## src/rtl/pulse_gen_pkg.sv

```systemverilog
// -----------------------------------------------------------------------------
// pulse_gen_pkg
// Shared definitions for the pulse generator:
//   - CNT_W_DEFAULT : default width of the high/low cycle operands and timer
//   - PCNT_W        : width of the pulse_count operand
//   - pg_state_e    : FSM state encoding (IDLE / HIGH / LOW)
// Optional feature macro used by the importing files: PULSE_GEN_BURST_EN.
// -----------------------------------------------------------------------------
package pulse_gen_pkg;

  localparam int CNT_W_DEFAULT = 32;
  localparam int PCNT_W        = 16;

  typedef enum logic [1:0] {
    IDLE = 2'd0,
    HIGH = 2'd1,
    LOW  = 2'd2
  } pg_state_e;

endpackage : pulse_gen_pkg

```

## src/rtl/pulse_timer.sv

```systemverilog
// -----------------------------------------------------------------------------
// pulse_timer
// Loadable CNT_W-bit down-counter shared by the HIGH and LOW phases.
// A load presets the count to the phase length N; every enabled cycle then
// counts down, and expire flags the last cycle of the phase (count == 1), so a
// phase of N cycles lasts exactly N cycles and N = 2^CNT_W-1 never wraps.
// Ports:
//   sys_clk  in   clock (rising edge)
//   reset    in   asynchronous active-low reset, clears the count
//   load     in   preset the count to value (has priority over enable)
//   value    in   CNT_W phase length
//   enable   in   count down this cycle
//   expire   out  enabled and in the final cycle of the phase
// -----------------------------------------------------------------------------
module pulse_timer
  import pulse_gen_pkg::*;
#(
  parameter int CNT_W = CNT_W_DEFAULT
) (
  input  logic             sys_clk,
  input  logic             reset,
  input  logic             load,
  input  logic [CNT_W-1:0] value,
  input  logic             enable,
  output logic             expire
);

  logic [CNT_W-1:0] count_reg;

  always_ff @(posedge sys_clk or negedge reset) begin
    if (!reset) begin
      count_reg <= '0;
    end else if (load) begin
      count_reg <= value;
    end else if (enable && (count_reg != '0)) begin
      // Saturate at zero so a stray enable can never wrap the counter.
      count_reg <= count_reg - CNT_W'(1);
    end
  end

  assign expire = enable && (count_reg == CNT_W'(1));

endmodule : pulse_timer

```

## src/rtl/pulse_generator.sv

```systemverilog
// -----------------------------------------------------------------------------
// pulse_generator
// Generates a registered pulse of high_cycles sys_clk cycles on request.
// With macro PULSE_GEN_BURST_EN defined it generates a burst of pulse_count
// pulses (0 treated as 1) separated by low_cycles-long gaps; a zero gap gives
// back-to-back HIGH phases with signal_out held high throughout.
// Operands are captured at acceptance; abort returns to IDLE without a done.
// Ports:
//   sys_clk      in   clock (rising edge)
//   reset        in   asynchronous active-low reset
//   start_valid  in   request
//   start_ready  out  idle and not aborting; handshake = valid && ready
//   high_cycles  in   CNT_W pulse high time
//   low_cycles   in   CNT_W gap between burst pulses (burst build only)
//   pulse_count  in   16-bit pulses per burst (burst build only)
//   abort        in   terminate current operation
//   signal_out   out  generated pulse (registered)
//   busy         out  FSM not in IDLE
//   done         out  one-cycle completion strobe (registered)
// -----------------------------------------------------------------------------
module pulse_generator
  import pulse_gen_pkg::*;
#(
  parameter int CNT_W = CNT_W_DEFAULT
) (
  input  logic              sys_clk,
  input  logic              reset,
  input  logic              start_valid,
  output logic              start_ready,
  input  logic [CNT_W-1:0]  high_cycles,
  input  logic [CNT_W-1:0]  low_cycles,
  input  logic [PCNT_W-1:0] pulse_count,
  input  logic              abort,
  output logic              signal_out,
  output logic              busy,
  output logic              done
);

  pg_state_e        state_reg, state_next;
  logic             done_next;
  logic             accept;

  logic             timer_load;
  logic             timer_enable;
  logic [CNT_W-1:0] timer_value;
  logic             timer_expire;

  assign start_ready = (state_reg == IDLE) && !abort;
  assign accept      = start_valid && start_ready;
  assign busy        = (state_reg != IDLE);

  // ---------------------------------------------------------------------------
  // Burst bookkeeping: operands latched at acceptance plus the pulse counter.
  // ---------------------------------------------------------------------------
`ifdef PULSE_GEN_BURST_EN
  logic [CNT_W-1:0]  high_reg;
  logic [CNT_W-1:0]  low_reg;
  logic [PCNT_W-1:0] pulses_left_reg, pulses_left_next;

  always_ff @(posedge sys_clk or negedge reset) begin
    if (!reset) begin
      high_reg        <= '0;
      low_reg         <= '0;
      pulses_left_reg <= '0;
    end else begin
      if (accept) begin
        high_reg <= high_cycles;
        low_reg  <= low_cycles;
      end
      pulses_left_reg <= pulses_left_next;
    end
  end
`else
  // Single-pulse build: the gap and count operands are intentionally ignored.
  logic unused_burst_inputs;
  assign unused_burst_inputs = ^{low_cycles, pulse_count};
`endif

  // ---------------------------------------------------------------------------
  // Shared phase timer. The high time is loaded straight from the input at
  // acceptance, which is what makes later input changes irrelevant.
  // ---------------------------------------------------------------------------
  pulse_timer #(
    .CNT_W (CNT_W)
  ) u_timer (
    .sys_clk (sys_clk),
    .reset   (reset),
    .load    (timer_load),
    .value   (timer_value),
    .enable  (timer_enable),
    .expire  (timer_expire)
  );

  // ---------------------------------------------------------------------------
  // FSM state and registered outputs
  // ---------------------------------------------------------------------------
  always_ff @(posedge sys_clk or negedge reset) begin
    if (!reset) begin
      state_reg  <= IDLE;
      signal_out <= 1'b0;
      done       <= 1'b0;
    end else begin
      state_reg  <= state_next;
      // Registering the next-state decode makes signal_out rise on the
      // accepting edge and fall on the edge that leaves HIGH.
      signal_out <= (state_next == HIGH);
      done       <= done_next;
    end
  end

  // ---------------------------------------------------------------------------
  // Next-state logic
  // ---------------------------------------------------------------------------
  always_comb begin
    state_next   = state_reg;
    done_next    = 1'b0;
    timer_load   = 1'b0;
    timer_enable = 1'b0;
    timer_value  = '0;
`ifdef PULSE_GEN_BURST_EN
    pulses_left_next = pulses_left_reg;
`endif

    case (state_reg)
      IDLE: begin
        if (accept) begin
`ifdef PULSE_GEN_BURST_EN
          pulses_left_next = (pulse_count == '0) ? PCNT_W'(1) : pulse_count;
`endif
          if (high_cycles == '0) begin
            // Zero-width request: nothing to drive, just report completion.
            done_next = 1'b1;
          end else begin
            state_next  = HIGH;
            timer_load  = 1'b1;
            timer_value = high_cycles;
          end
        end
      end

      HIGH: begin
        if (abort) begin
          state_next = IDLE;
        end else begin
          timer_enable = 1'b1;
          if (timer_expire) begin
`ifdef PULSE_GEN_BURST_EN
            if (pulses_left_reg <= PCNT_W'(1)) begin
              state_next = IDLE;
              done_next  = 1'b1;
            end else begin
              pulses_left_next = pulses_left_reg - PCNT_W'(1);
              timer_load       = 1'b1;
              if (low_reg == '0) begin
                // No gap: restart the high phase without leaving HIGH.
                timer_value = high_reg;
              end else begin
                state_next  = LOW;
                timer_value = low_reg;
              end
            end
`else
            state_next = IDLE;
            done_next  = 1'b1;
`endif
          end
        end
      end

      LOW: begin
`ifdef PULSE_GEN_BURST_EN
        if (abort) begin
          state_next = IDLE;
        end else begin
          timer_enable = 1'b1;
          if (timer_expire) begin
            state_next  = HIGH;
            timer_load  = 1'b1;
            timer_value = high_reg;
          end
        end
`else
        // Unreachable in the single-pulse build.
        state_next = IDLE;
`endif
      end

      default: begin
        state_next = IDLE;
      end
    endcase
  end

endmodule : pulse_generator
```

## config.mk

```make
export PLATFORM = asap7
export DESIGN_NAME = pulse_generator
export DESIGN_NICKNAME = d
export VERILOG_FILES = /design/src/rtl/pulse_gen_pkg.sv /design/src/rtl/pulse_timer.sv /design/src/rtl/pulse_generator.sv
export SDC_FILE = /design/constraint.sdc
export NUM_CORES = 1
export LEC_CHECK = 0
export BUFFER_PORTS_ARGS = -buffer_cell BUFx3_ASAP7_75t_R
export CAP_MARGIN = 20
export CORE_MARGIN = 1.2
export CORE_UTILIZATION = 40
export CORNER = TC
export CTS_BUF_LIST = BUFx8_ASAP7_75t_R BUFx16f_ASAP7_75t_R
export DETAILED_ROUTE_END_ITERATION = 6
export PLACE_DENSITY = 0.66
export SLEW_MARGIN = 15
export SYNTH_ARGS = -nofsm -noshare
export SYNTH_HDL_FRONTEND = slang
export SYNTH_SLANG_ARGS = --single-unit
```

## constraint.sdc

```tcl
# times in ps, capacitances in fF
create_clock -name sys_clk -period 810 [get_ports sys_clk]
set_clock_uncertainty 5 [all_clocks]
set_input_delay 162 -clock sys_clk [delete_from_list [all_inputs] [get_ports sys_clk]]
set_output_delay 162 -clock sys_clk [all_outputs]
set_load 2 [all_outputs]
```

-- Word level (Yosys, flattened, before mapping)
Cells that the tools add are included.
- add/sub/neg operators: 1
- equal/unequal tests: 3
- muxes and demuxes: 20
- reduce and logical (&&, ||, !) cells: 10
- operators by type and width (cell ; number):
    $mux W32 ; 5
    $eq A32 B1 Y1 const B ; 1
    $logic_not A32 Y1 ; 1
    $reduce_bool A32 Y1 ; 1
    $sub A32 B1 Y32 const B ; 1
    $mux W1 ; 9
    $mux W2 ; 4
    $eq A2 B1 Y1 const B ; 2
    $logic_and A1 B1 Y1 ; 4
    $pmux W2 S2 ; 1
    $reduce_bool A2 Y1 ; 2
    $logic_not A2 Y1 ; 1
    $pmux W1 S2 ; 1
    $logic_not A1 Y1 ; 1
- register bits: 36
- input port bits: 84
- output and inout port bits: 4
- logic and storage cells: 38

-- Longest topological paths before layout
Gate-level depths: netlist (run 1).
- depth in word-level cells: 7
- mapped depth: 8
- mapped depth without buffers: 6

-- By module
A second synthesis (run 1) with hierarchy kept.
- cell total of the unflattened synthesis: 311
- area total of the unflattened synthesis: 40.124 µm²
- modules (own cells, without submodules) (module ; instances ; cells an instance ; area an instance (µm²) ; sequential area each (µm²)):
    pulse_timer ; 1 ; 251 ; 34.365 ; 12.131
    pulse_generator ; 1 ; 60 ; 5.759 ; 0.758

-- Worst setup path before layout (run 1)
No wires, ideal clock.
- path type: input -> register
- start point: in high_cycles[31]
- end point: reg u_timer.count_reg[30]
- setup time: 28.4 ps
- data arrival time: 403.7 ps
- data required time: 776.6 ps
- path slack: 372.9 ps
- stages: 8
- path buffers: 2
- path through: OR4x1 OR5x1 OR4x2 AO21x2 BUFx12f BUFx12f OA21x2 OAI21x1
- cells in the longest elaborated chain, start to end: 5
- elaborated cells between the ends (all ways): 9
- those cells by class: 7 x mux; 2 x reduce/logical
- RTL lines (what ; line ; source):
    from (decl) ; pulse_generator.sv:30 ; input logic [CNT_W-1:0] high_cycles,
    $logic_not A32 Y1 * ; pulse_generator.sv:130 ; if (high_cycles == '0) begin
    $mux W32 / $mux W1 (equally long branches) ; pulse_generator.sv:130 ;
    $mux W32 / $mux W1 (equally long branches) ; pulse_generator.sv:126 ; if (accept) begin
    $mux W32 / $mux W1 (equally long branches) ; pulse_generator.sv:124 ; case (state_reg)
    $mux W32 / $reduce_bool A2 Y1 (equally long branches) ; - ;
    to (signal assigned) ; pulse_timer.sv:34 ; count_reg <= value;
    to (signal assigned) ; pulse_timer.sv:37 ; count_reg <= count_reg - CNT_W'(1);
    to (decl) ; pulse_timer.sv:28 ; logic [CNT_W-1:0] count_reg;
Mark *: on every way between the ends. The rest lies on a longest branch, timed or not.
A chain may end at the register's enable or synchronous reset.

-- Final worst setup path (run 1)
- start point: in high_cycles[22]
- end point: reg u_timer.count_reg[29]
Same word-level chain as after synthesis.

==> results.cfg, run 1 <==
[run_status]
status = finished, final reports clean

[clock_tree]
cts.clk_slew.worst_paths_ps = 15
h-tree-depth = 2
clockBufferDepth = 2
cts_resized = 0
clk_latency_ps = 47
clock_sinks = 34
cts_setup_buffers = 0
holdBufCountCts = 0
cts_tree = done
cts_inserted_buffers = 5
ctsRootBufferMaster = BUFx8

[yosys]
seq_area_frac_synth_pct = 38.1
synth_top_cell_by_area = DFFASRHQNx1
async_flop_share_pct = 100
synth_area_leaders = DFFASRHQNx1 (38%), AND4x1 (6.0%), AO21x1 (4.9%)
synth_area_um2 = 33.9
yosys-top-cells-count = DFFASRHQNx1 (34), INVx1 (24), AND4x1 (20)
avgSynthCellArea_um2 = 0.142
syn_inst = 238
synth_top_cell_area_share_pct = 38.1
post-synth-top-count-cell = DFFASRHQNx1
synth_warnings = 1
ys_ff_latch = 34
synth_ff_type = DFFASRHQNx1
synth_cell_types = 31

[grt]
gr-total-overflow = 0
grt_max_degree = 35
grt_pass1_wl_um = 1270
grt.total_usage_pct = 7.19
grt_pass1_vias = 2577

[timing]
timing.final.ws_setup_ps = 346
setup_viol = 0
max-slew-margin-rel_pct = 29.2
hold_ws_ps = 55.9
fin_crit_ps = 464
finalCritPeriodShare_pct = 57.3
drv_slew = 0
final.setup.tns_ps = 0
grt_setup_unrepaired = false
worst_pin_slew_ps = 227
clock.fmax_mhz = 2160
hold_violations = 0

[placement]
dp_hpwl_um = 578
dpl_worst_slack_ps = 295
gp_congestion = 0.567
place_area_um2 = 39.2
portBuffers = 39

[route]
wire_per_inst_um = 2.11
vias = 2787
antenna_left = 0
drt-pass1-iter-count = 5
wl_m2_um = 307
drcViolationCount = 0
wl_m4_um = 62
wl_m3_um = 385
routed_wirelength_um = 791
via_per_inst = 7.45
drt-initial-drc-count = 68

[floorplanning]
core.rowCount = 33
fp.dieW_um = 11.6
io_pins = 88
core-area_um2 = 81.3
fp.dieArea_um2 = 135
die_h_um = 11.6
start_util_pct = 41.7

[power_and_ir_drop]
leakage_nw = 26.9
power_density_nw_per_um2 = 4350
ir_drop_mv = 1.02

[layout]
final_cell_area_um2 = 40.4
diodes = 0
n_fill_cell = 449
final_nets = 391
largest_reg_flops = 32
drive_gt1_share_pct = 31.5
area_growth_pct = 19.3

[setup_path]
setup.worst_path.end_class = flip-flop
critical_path.max_fanout = 27
startpoint_type = input pin
required_ps = 835
critPathArrivalTime_ps = 488
path_class = input pin to flip-flop

[flow_run]
cap_violations = 0

[min_path]
hp-class = flip-flop to flip-flop
## layout make-up
| type | count | area (µm²) | area share (%) |
|---|---|---|---|
| tap | 66 | 1.92 | 4.76 |
| timing repair buffer | 40 | 3.56 | 8.81 |
| multi-input combinational | 168 | 18.3 | 45.4 |
| clock buffer | 6 | 1.05 | 2.60 |
| sequential | 34 | 12.9 | 31.9 |
| inverter | 24 | 1.05 | 2.60 |
| tie | 34 | 1.49 | 3.68 |
| clock inverter | 2 | 0.102 | 0.253 |
## cell families (layout without fill, tap and decap cells)
kind of cell,Yosys count,in the layout,share of synthesized area (%)
other cells,1,34,0.129
simple gates,80,80,22.8
flops,34,34,38.1
compound gates,85,85,29.9
buf+inv,35,72,7.66
xor+xnor,3,3,1.42
## metrics by stage
stage               power (mW)  util (%)  instances
floorplan                0.122         -        271
global placement         0.131      48.1        365
detailed placement       0.132      48.3        366
CTS                      0.176      49.7        374
global route             0.182      49.7        374
finish                   0.176      49.7        374
## final timing paths
| path | from | endpoint | slack (ps) | cells after the start |
|---|---|---|---|---|
| max | high_cycles[22] | u_timer.count_reg[29]$_DFFE_PN0P_ | 346 | 7 |
| min reg2reg | u_timer.count_reg[22]$_DFFE_PN0P_ | u_timer.count_reg[22]$_DFFE_PN0P_ | 56 | 1 |
| min | u_timer.count_reg[22]$_DFFE_PN0P_ | u_timer.count_reg[22]$_DFFE_PN0P_ | 56 | 1 |
| max in group asynchronous | reset | u_timer.count_reg[4]$_DFFE_PN0P_ | 653 | 1 |
| min in group asynchronous | reset | u_timer.count_reg[27]$_DFFE_PN0P_ | 122 | 1 |
| max reg2reg | u_timer.count_reg[16]$_DFFE_PN0P_ | u_timer.count_reg[29]$_DFFE_PN0P_ | 359 | 7 |
## layer usage
metal / vias to the layer above / part of all wire (%) / GRT usage [%]
M4: 36 / 7.8 / 1.91
M1: 1027 / - / -
M7: - / 0 / 0
M5: 0 / 4.6 / 2.37
M3: 166 / 49 / 14.4
M6: 0 / 0 / 0
M2: 1558 / 39 / 16.4
## placed cells by master, fill, tap and decap left out
master       netlist  layout
AND2x2            16      16
AND3x1            18      18
AND4x1            20      20
AND4x2             2       2
AND5x1             5       5
AO21x1            19      19
AO21x2             9       9
AO221x1            5       5
AO221x2           10      10
AO222x2            5       5
AO32x1             7       7
AOI21x1           12      12
AOI22x1            2       2
BUFx3              2      39
BUFx6f             2       1
BUFx8              0       6
DFFASRHQNx1       34      34
INVx1             24      25
INVx2              0       1
NAND2x1            5       5
NOR2x1             2       2
OA21x2             2       2
OAI21x1           14      14
OR2x2              1       1
OR2x4              1       1
OR3x1              1       1
OR4x1              4       4
OR4x2              1       1
OR5x1              4       4
TIEHIx1            1      34
XNOR2x2            3       3
## where the power goes
group	total [mW]	switching, mW	internal [mW]
Clock	0.0441	0.0185	0.0256
Sequential	0.0697	0.0147	0.0550
Combinational	0.0620	0.0295	0.0325
## worst max-delay path, stage by stage
cell	delay, ps
BUFx3	16
OR4x1	37
OR5x1	54
OR4x2	57
AO21x2	86
NAND2x1	37
AO221x1	32
(Power assumes the default switching activity.)
==> run 2, diff against run 1 <==
Settings changed: PLACE_DENSITY 0.66 to 0.69.
Clock period 810 ps to 390 ps, I/O delays scaled along.
==> results.cfg, run 2 (same netlist as run 1, synthesis figures left out) <==
[layout]
largest_reg_flops = 32
layout_commonest_cell = BUFx3
final_nets = 402
n_fill_cell = 452
area_growth_pct = 21.8
drive_gt1_share_pct = 34.0
utilization_pct = 50.7
mostFrequentLayoutCells = BUFx3 (49), DFFASRHQNx1 (34), TIEHIx1 (34), INVx1 (24), AND4x1 (20)
multiInputGateArea_um2 = 18.3
diodes = 0
seqCellArea_um2 = 12.9

[clock_tree]
ctsRootBufferMaster = BUFx8
cts_tree = done
cts_inserted_buffers = 5
clk_latency_ps = 48
cts_setup_buffers = 0
h-tree-depth = 2
clock_sinks = 34
holdBufCountCts = 0
cts_resized = 0
cts.clk_slew.worst_paths_ps = 15
clockBufferDepth = 2

[timing]
worst_pin_slew_ps = 109
setup_viol = 0
drv_slew = 0
clock.fmax_mhz = 2890
final.setup.tns_ps = 0
timing.final.ws_setup_ps = 43.4
finalCritPeriodShare_pct = 88.9
hold_violations = 0
max-slew-margin-rel_pct = 65.8
grt_setup_unrepaired = false
fin_crit_ps = 347

[grt]
grt_pass1_wl_um = 1260
grt_pass1_vias = 2637
grt_max_degree = 35
gr-total-overflow = 0
grt.total_usage_pct = 7.13

[route]
vias = 2870
antenna_left = 0
drcViolationCount = 0
drt-initial-drc-count = 132
via_per_inst = 7.47
routed_wirelength_um = 787
drt-pass1-iter-count = 4
wire_per_inst_um = 2.05

[power_and_ir_drop]
power_density_nw_per_um2 = 8780
leakage_nw = 28.4
ir_drop_mv = 2.31

[setup_path]
path_class = flip-flop to flip-flop
startpoint = u_timer.count_reg[16]$_DFFE_PN0P_
reg2reg_slack_ps = 43
critical_path.max_fanout = 16
startpoint_type = flip-flop
r2r_end = u_timer.count_reg[25]$_DFFE_PN0P_
required_ps = 427
setup.worst_path.end_class = flip-flop
reg2regPathDepth = 7
critPathArrivalTime_ps = 383
r2r_start = u_timer.count_reg[16]$_DFFE_PN0P_
crit_end = u_timer.count_reg[25]$_DFFE_PN0P_

[floorplanning]
start_util_pct = 41.7
core-area_um2 = 81.3
core.rowCount = 33
io_pins = 88
die_h_um = 11.6
fp.dieW_um = 11.6
fp.dieArea_um2 = 135

[placement]
dp_hpwl_um = 592
portBuffers = 39
dpl_worst_slack_ps = 20.5
gp_congestion = 0.581

[flow_run]
cap_violations = 0

[min_path]
hp-class = input pin to flip-flop
hold_start = abort

[run_status]
status = finished, final reports clean
[run 2: area by class of cell]
| cell class | instances | share of cell area [%] |
|---|---|---|
| Clock buffer | 5 | 2.12 |
| Clock inverter | 2 | 0.283 |
| Inverter | 24 | 2.54 |
| Multi-Input combinational cell | 168 | 44.5 |
| Sequential cell | 34 | 31.2 |
| Tap cell | 66 | 4.66 |
| Tie cell | 34 | 3.60 |
| Timing Repair Buffer | 51 | 11.1 |
[run 2: worst max-delay path, cell delays in order, from the launching register on]
cell and delay, ps:
DFFASRHQNx1 76, AND4x1 57, AND4x1 48, AO21x1 46
BUFx6f 37, BUFx3 28, OAI21x1 10, AO221x1 30
[run 2: worst min-delay path by stage]
stage                                        end  slack [ps]  cells past startpoint
3_3_place_gp   u_timer.count_reg[22]$_DFFE_PN0P_          54                      1
4_1_cts                           done$_DFF_PN0_          33                      2
6_report                          done$_DFF_PN0_          33                      2
2_1_floorplan                     done$_DFF_PN0_          52                      0
5_1_grt                           done$_DFF_PN0_          32                      2
3_5_place_dp   u_timer.count_reg[22]$_DFFE_PN0P_          56                      1
[run 2: through the flow]
step	power, mW	hold slack (ps)	cell area [µm²]	cells
5_1_grt	0.374	32.4	41.3	384
3_5_place_dp	0.280	56.1	40.3	377
6_report	0.362	32.9	41.3	384
4_1_cts	0.361	32.9	41.3	384
3_3_place_gp	0.278	54.0	40.3	377
2_1_floorplan	0.253	51.8	35.3	271
[run 2: power breakdown]
group	switching [mW]	internal, mW	leakage (nW)
Combinational	0.0653	0.0718	21.5
Sequential	0.0284	0.114	5.60
Clock	0.0377	0.0449	1.30
Total	0.131	0.231	28.4
[run 2: per-layer routing]
metal  global-route usage, %  up-vias  wire, µm
M1                         -     1048         -
M2                      16.1     1610       307
M3                      14.4      182       383
M4                      1.79       30        62
M5                      2.52        0        33
M6                         0        0         0
M7                         0        -         0
==> run 3, diff against run 2 <==
Settings changed: ABC_AREA from default to 1, PLACE_DENSITY 0.69 to 0.65.
==> results.cfg, run 3 <==
[setup_path]
reg2regPathDepth = 9
critical_path.max_fanout = 9
setup.worst_path.end_class = flip-flop
cpLargestDelayFamily = simple AND/OR/NAND/NOR gates
path_class = flip-flop to flip-flop
slowest_delay_ps = 84
crit_end = u_timer.count_reg[24]$_DFFE_PN0P_
critPathArrivalTime_ps = 400
cp_cell_sequence = NAND2x2 > NOR2x2 > NAND2x2 > NOR2x2 > AOI21x1 > NOR2x2 > BUFx3 > NAND2x2 > NAND2x1
path_buf_inv = 1
r2r_start = u_timer.count_reg[2]$_DFFE_PN0P_
startpoint_type = flip-flop
reg2reg_slack_ps = 28
r2r_end = u_timer.count_reg[24]$_DFFE_PN0P_
required_ps = 427
path_depth = 9
crit_slowest_cell = DFFASRHQNx1
startpoint = u_timer.count_reg[2]$_DFFE_PN0P_

[yosys]
synth_warnings = 1
seq_area_frac_synth_pct = 23.9
synth_top_cell_area_share_pct = 23.9
syn_inst = 455
synth_cell_types = 24
post-synth-top-count-cell = NAND2x1
synth_ff_type = DFFASRHQNx1
yosys-top-cells-count = NAND2x1 (124), NOR2x1 (81), INVx1 (65)
ys_ff_latch = 34
synth_area_leaders = DFFASRHQNx1 (24%), NAND2x1 (20%), NOR2x1 (13%)
async_flop_share_pct = 100
synth_top_cell_by_area = DFFASRHQNx1
synth_area_um2 = 54.0
avgSynthCellArea_um2 = 0.119

[timing]
hold_ws_ps = 38.5
fin_crit_ps = 362
hold_violations = 0
drv_slew = 0
finalCritPeriodShare_pct = 92.8
grt_setup_unrepaired = false
worst_pin_slew_ps = 112
setup_viol = 0
clock.fmax_mhz = 2760
max-slew-margin-rel_pct = 65.0
final.setup.tns_ps = 0

[layout]
diodes = 0
drive_gt1_share_pct = 23.8
area_growth_pct = 16.0
largest_reg_flops = 32
mostFrequentLayoutCells = NAND2x1 (124), NOR2x1 (81), INVx1 (65), BUFx3 (49)
final_nets = 621
n_fill_cell = 740
layout_commonest_cell = NAND2x1

[route]
drt-pass1-iter-count = 3
wl_m3_um = 535
wl_m2_um = 433
antenna_left = 0
via_per_inst = 5.91
drcViolationCount = 0
routed_wirelength_um = 1080
vias = 3673
wl_m4_um = 84
wire_per_inst_um = 1.73
drt-initial-drc-count = 46

[placement]
portBuffers = 39
dp_hpwl_um = 887
gp_congestion = 0.546

[floorplanning]
core-area_um2 = 131
die_h_um = 14.0
start_util_pct = 41.2
fp.dieArea_um2 = 197
io_pins = 88
core.rowCount = 42
fp.dieW_um = 14.0

[clock_tree]
cts_resized = 0
h-tree-depth = 2
clockBufferDepth = 2
ctsRootBufferMaster = BUFx8
cts_setup_buffers = 0
clock_sinks = 34
clk_latency_ps = 48
cts_inserted_buffers = 5
cts_tree = done
cts.clk_slew.worst_paths_ps = 16
holdBufCountCts = 0

[grt]
grt_pass1_vias = 3607
grt_max_degree = 35
gr-total-overflow = 0
grt_pass1_wl_um = 1730
grt.total_usage_pct = 6.95

[power_and_ir_drop]
leakage_nw = 41.4
power_density_nw_per_um2 = 9970
ir_drop_mv = 3.17

[run_status]
status = finished, final reports clean

[min_path]
hp-class = input pin to async pin

[flow_run]
cap_violations = 0
## run 3: cell count changes after synthesis, moves of 7 or more
cell     previous run  this run
AOI22x1             2        16
AO21x2              9         0
NOR2x1              2        81
AO21x1             19         1
AND4x1             20         1
AO221x2            10         0
AO32x1              7         0
XOR2x2              0        17
NAND3x1             0        15
NAND2x2             0        34
INVx1              24        65
NAND2x1             5       124
AND3x1             18         2
## run 3: area by class of cell
type	count	area (µm²)	area share (%)
Tap cell	84	2.45	3.91
Timing Repair Buffer	52	4.72	7.54
Clock buffer	8	1.40	2.23
Multi-Input combinational cell	344	36.8	58.7
Tie cell	34	1.49	2.37
Sequential cell	34	12.9	20.6
Inverter	66	2.90	4.63
## run 3: how the worst min path moves through the flow
stage	depth (start not counted)	slack, ps	endpoint	from
after global routing	1	41	u_timer.count_reg[21]$_DFFE_PN0P_	reset
after detailed placement	3	88	u_timer.count_reg[9]$_DFFE_PN0P_	u_timer.count_reg[9]$_DFFE_PN0P_
after floorplan	0	52	done$_DFF_PN0_	reset
after global placement	3	86	done$_DFF_PN0_	signal_out$_DFF_PN0_
final	1	38	u_timer.count_reg[21]$_DFFE_PN0P_	reset
after CTS	1	41	u_timer.count_reg[29]$_DFFE_PN0P_	reset
## run 3: stage by stage
step	setup WS [ps]	utilization (%)	instances	instance area [µm²]	power (mW)
6_report	28.0	47.8	622	62.6	0.625
5_1_grt	14.0	47.8	622	62.6	0.649
4_1_cts	26.9	47.8	622	62.6	0.629
3_5_place_dp	28.9	46.7	614	61.2	0.520
3_3_place_gp	32.1	46.7	614	61.2	0.516
2_1_floorplan	55.3	-	488	55.4	0.472
## run 3: metal layers
metal	share of wire, %	track usage [%]
M7	0	0
M6	0	0
M5	2.0	1.23
M4	7.8	1.94
M3	50	14.7
M2	40	15.7
## run 3: where the power goes
group,internal [mW],switching [mW]
registers,0.130,0.0428
clock network,0.0692,0.0388
logic,0.134,0.210
total,0.333,0.292
## run 3: logic make-up after synthesis
logic type / Yosys count / share of synthesized area, %
DFF: 34 / 23.9
AOI/OAI and AO/OA: 50 / 11.6
other: 1 / 0.0810
xor gates and xnor gates: 18 / 5.35
buffers and inverters: 76 / 7.94
and+or+nand+nor: 276 / 51.2
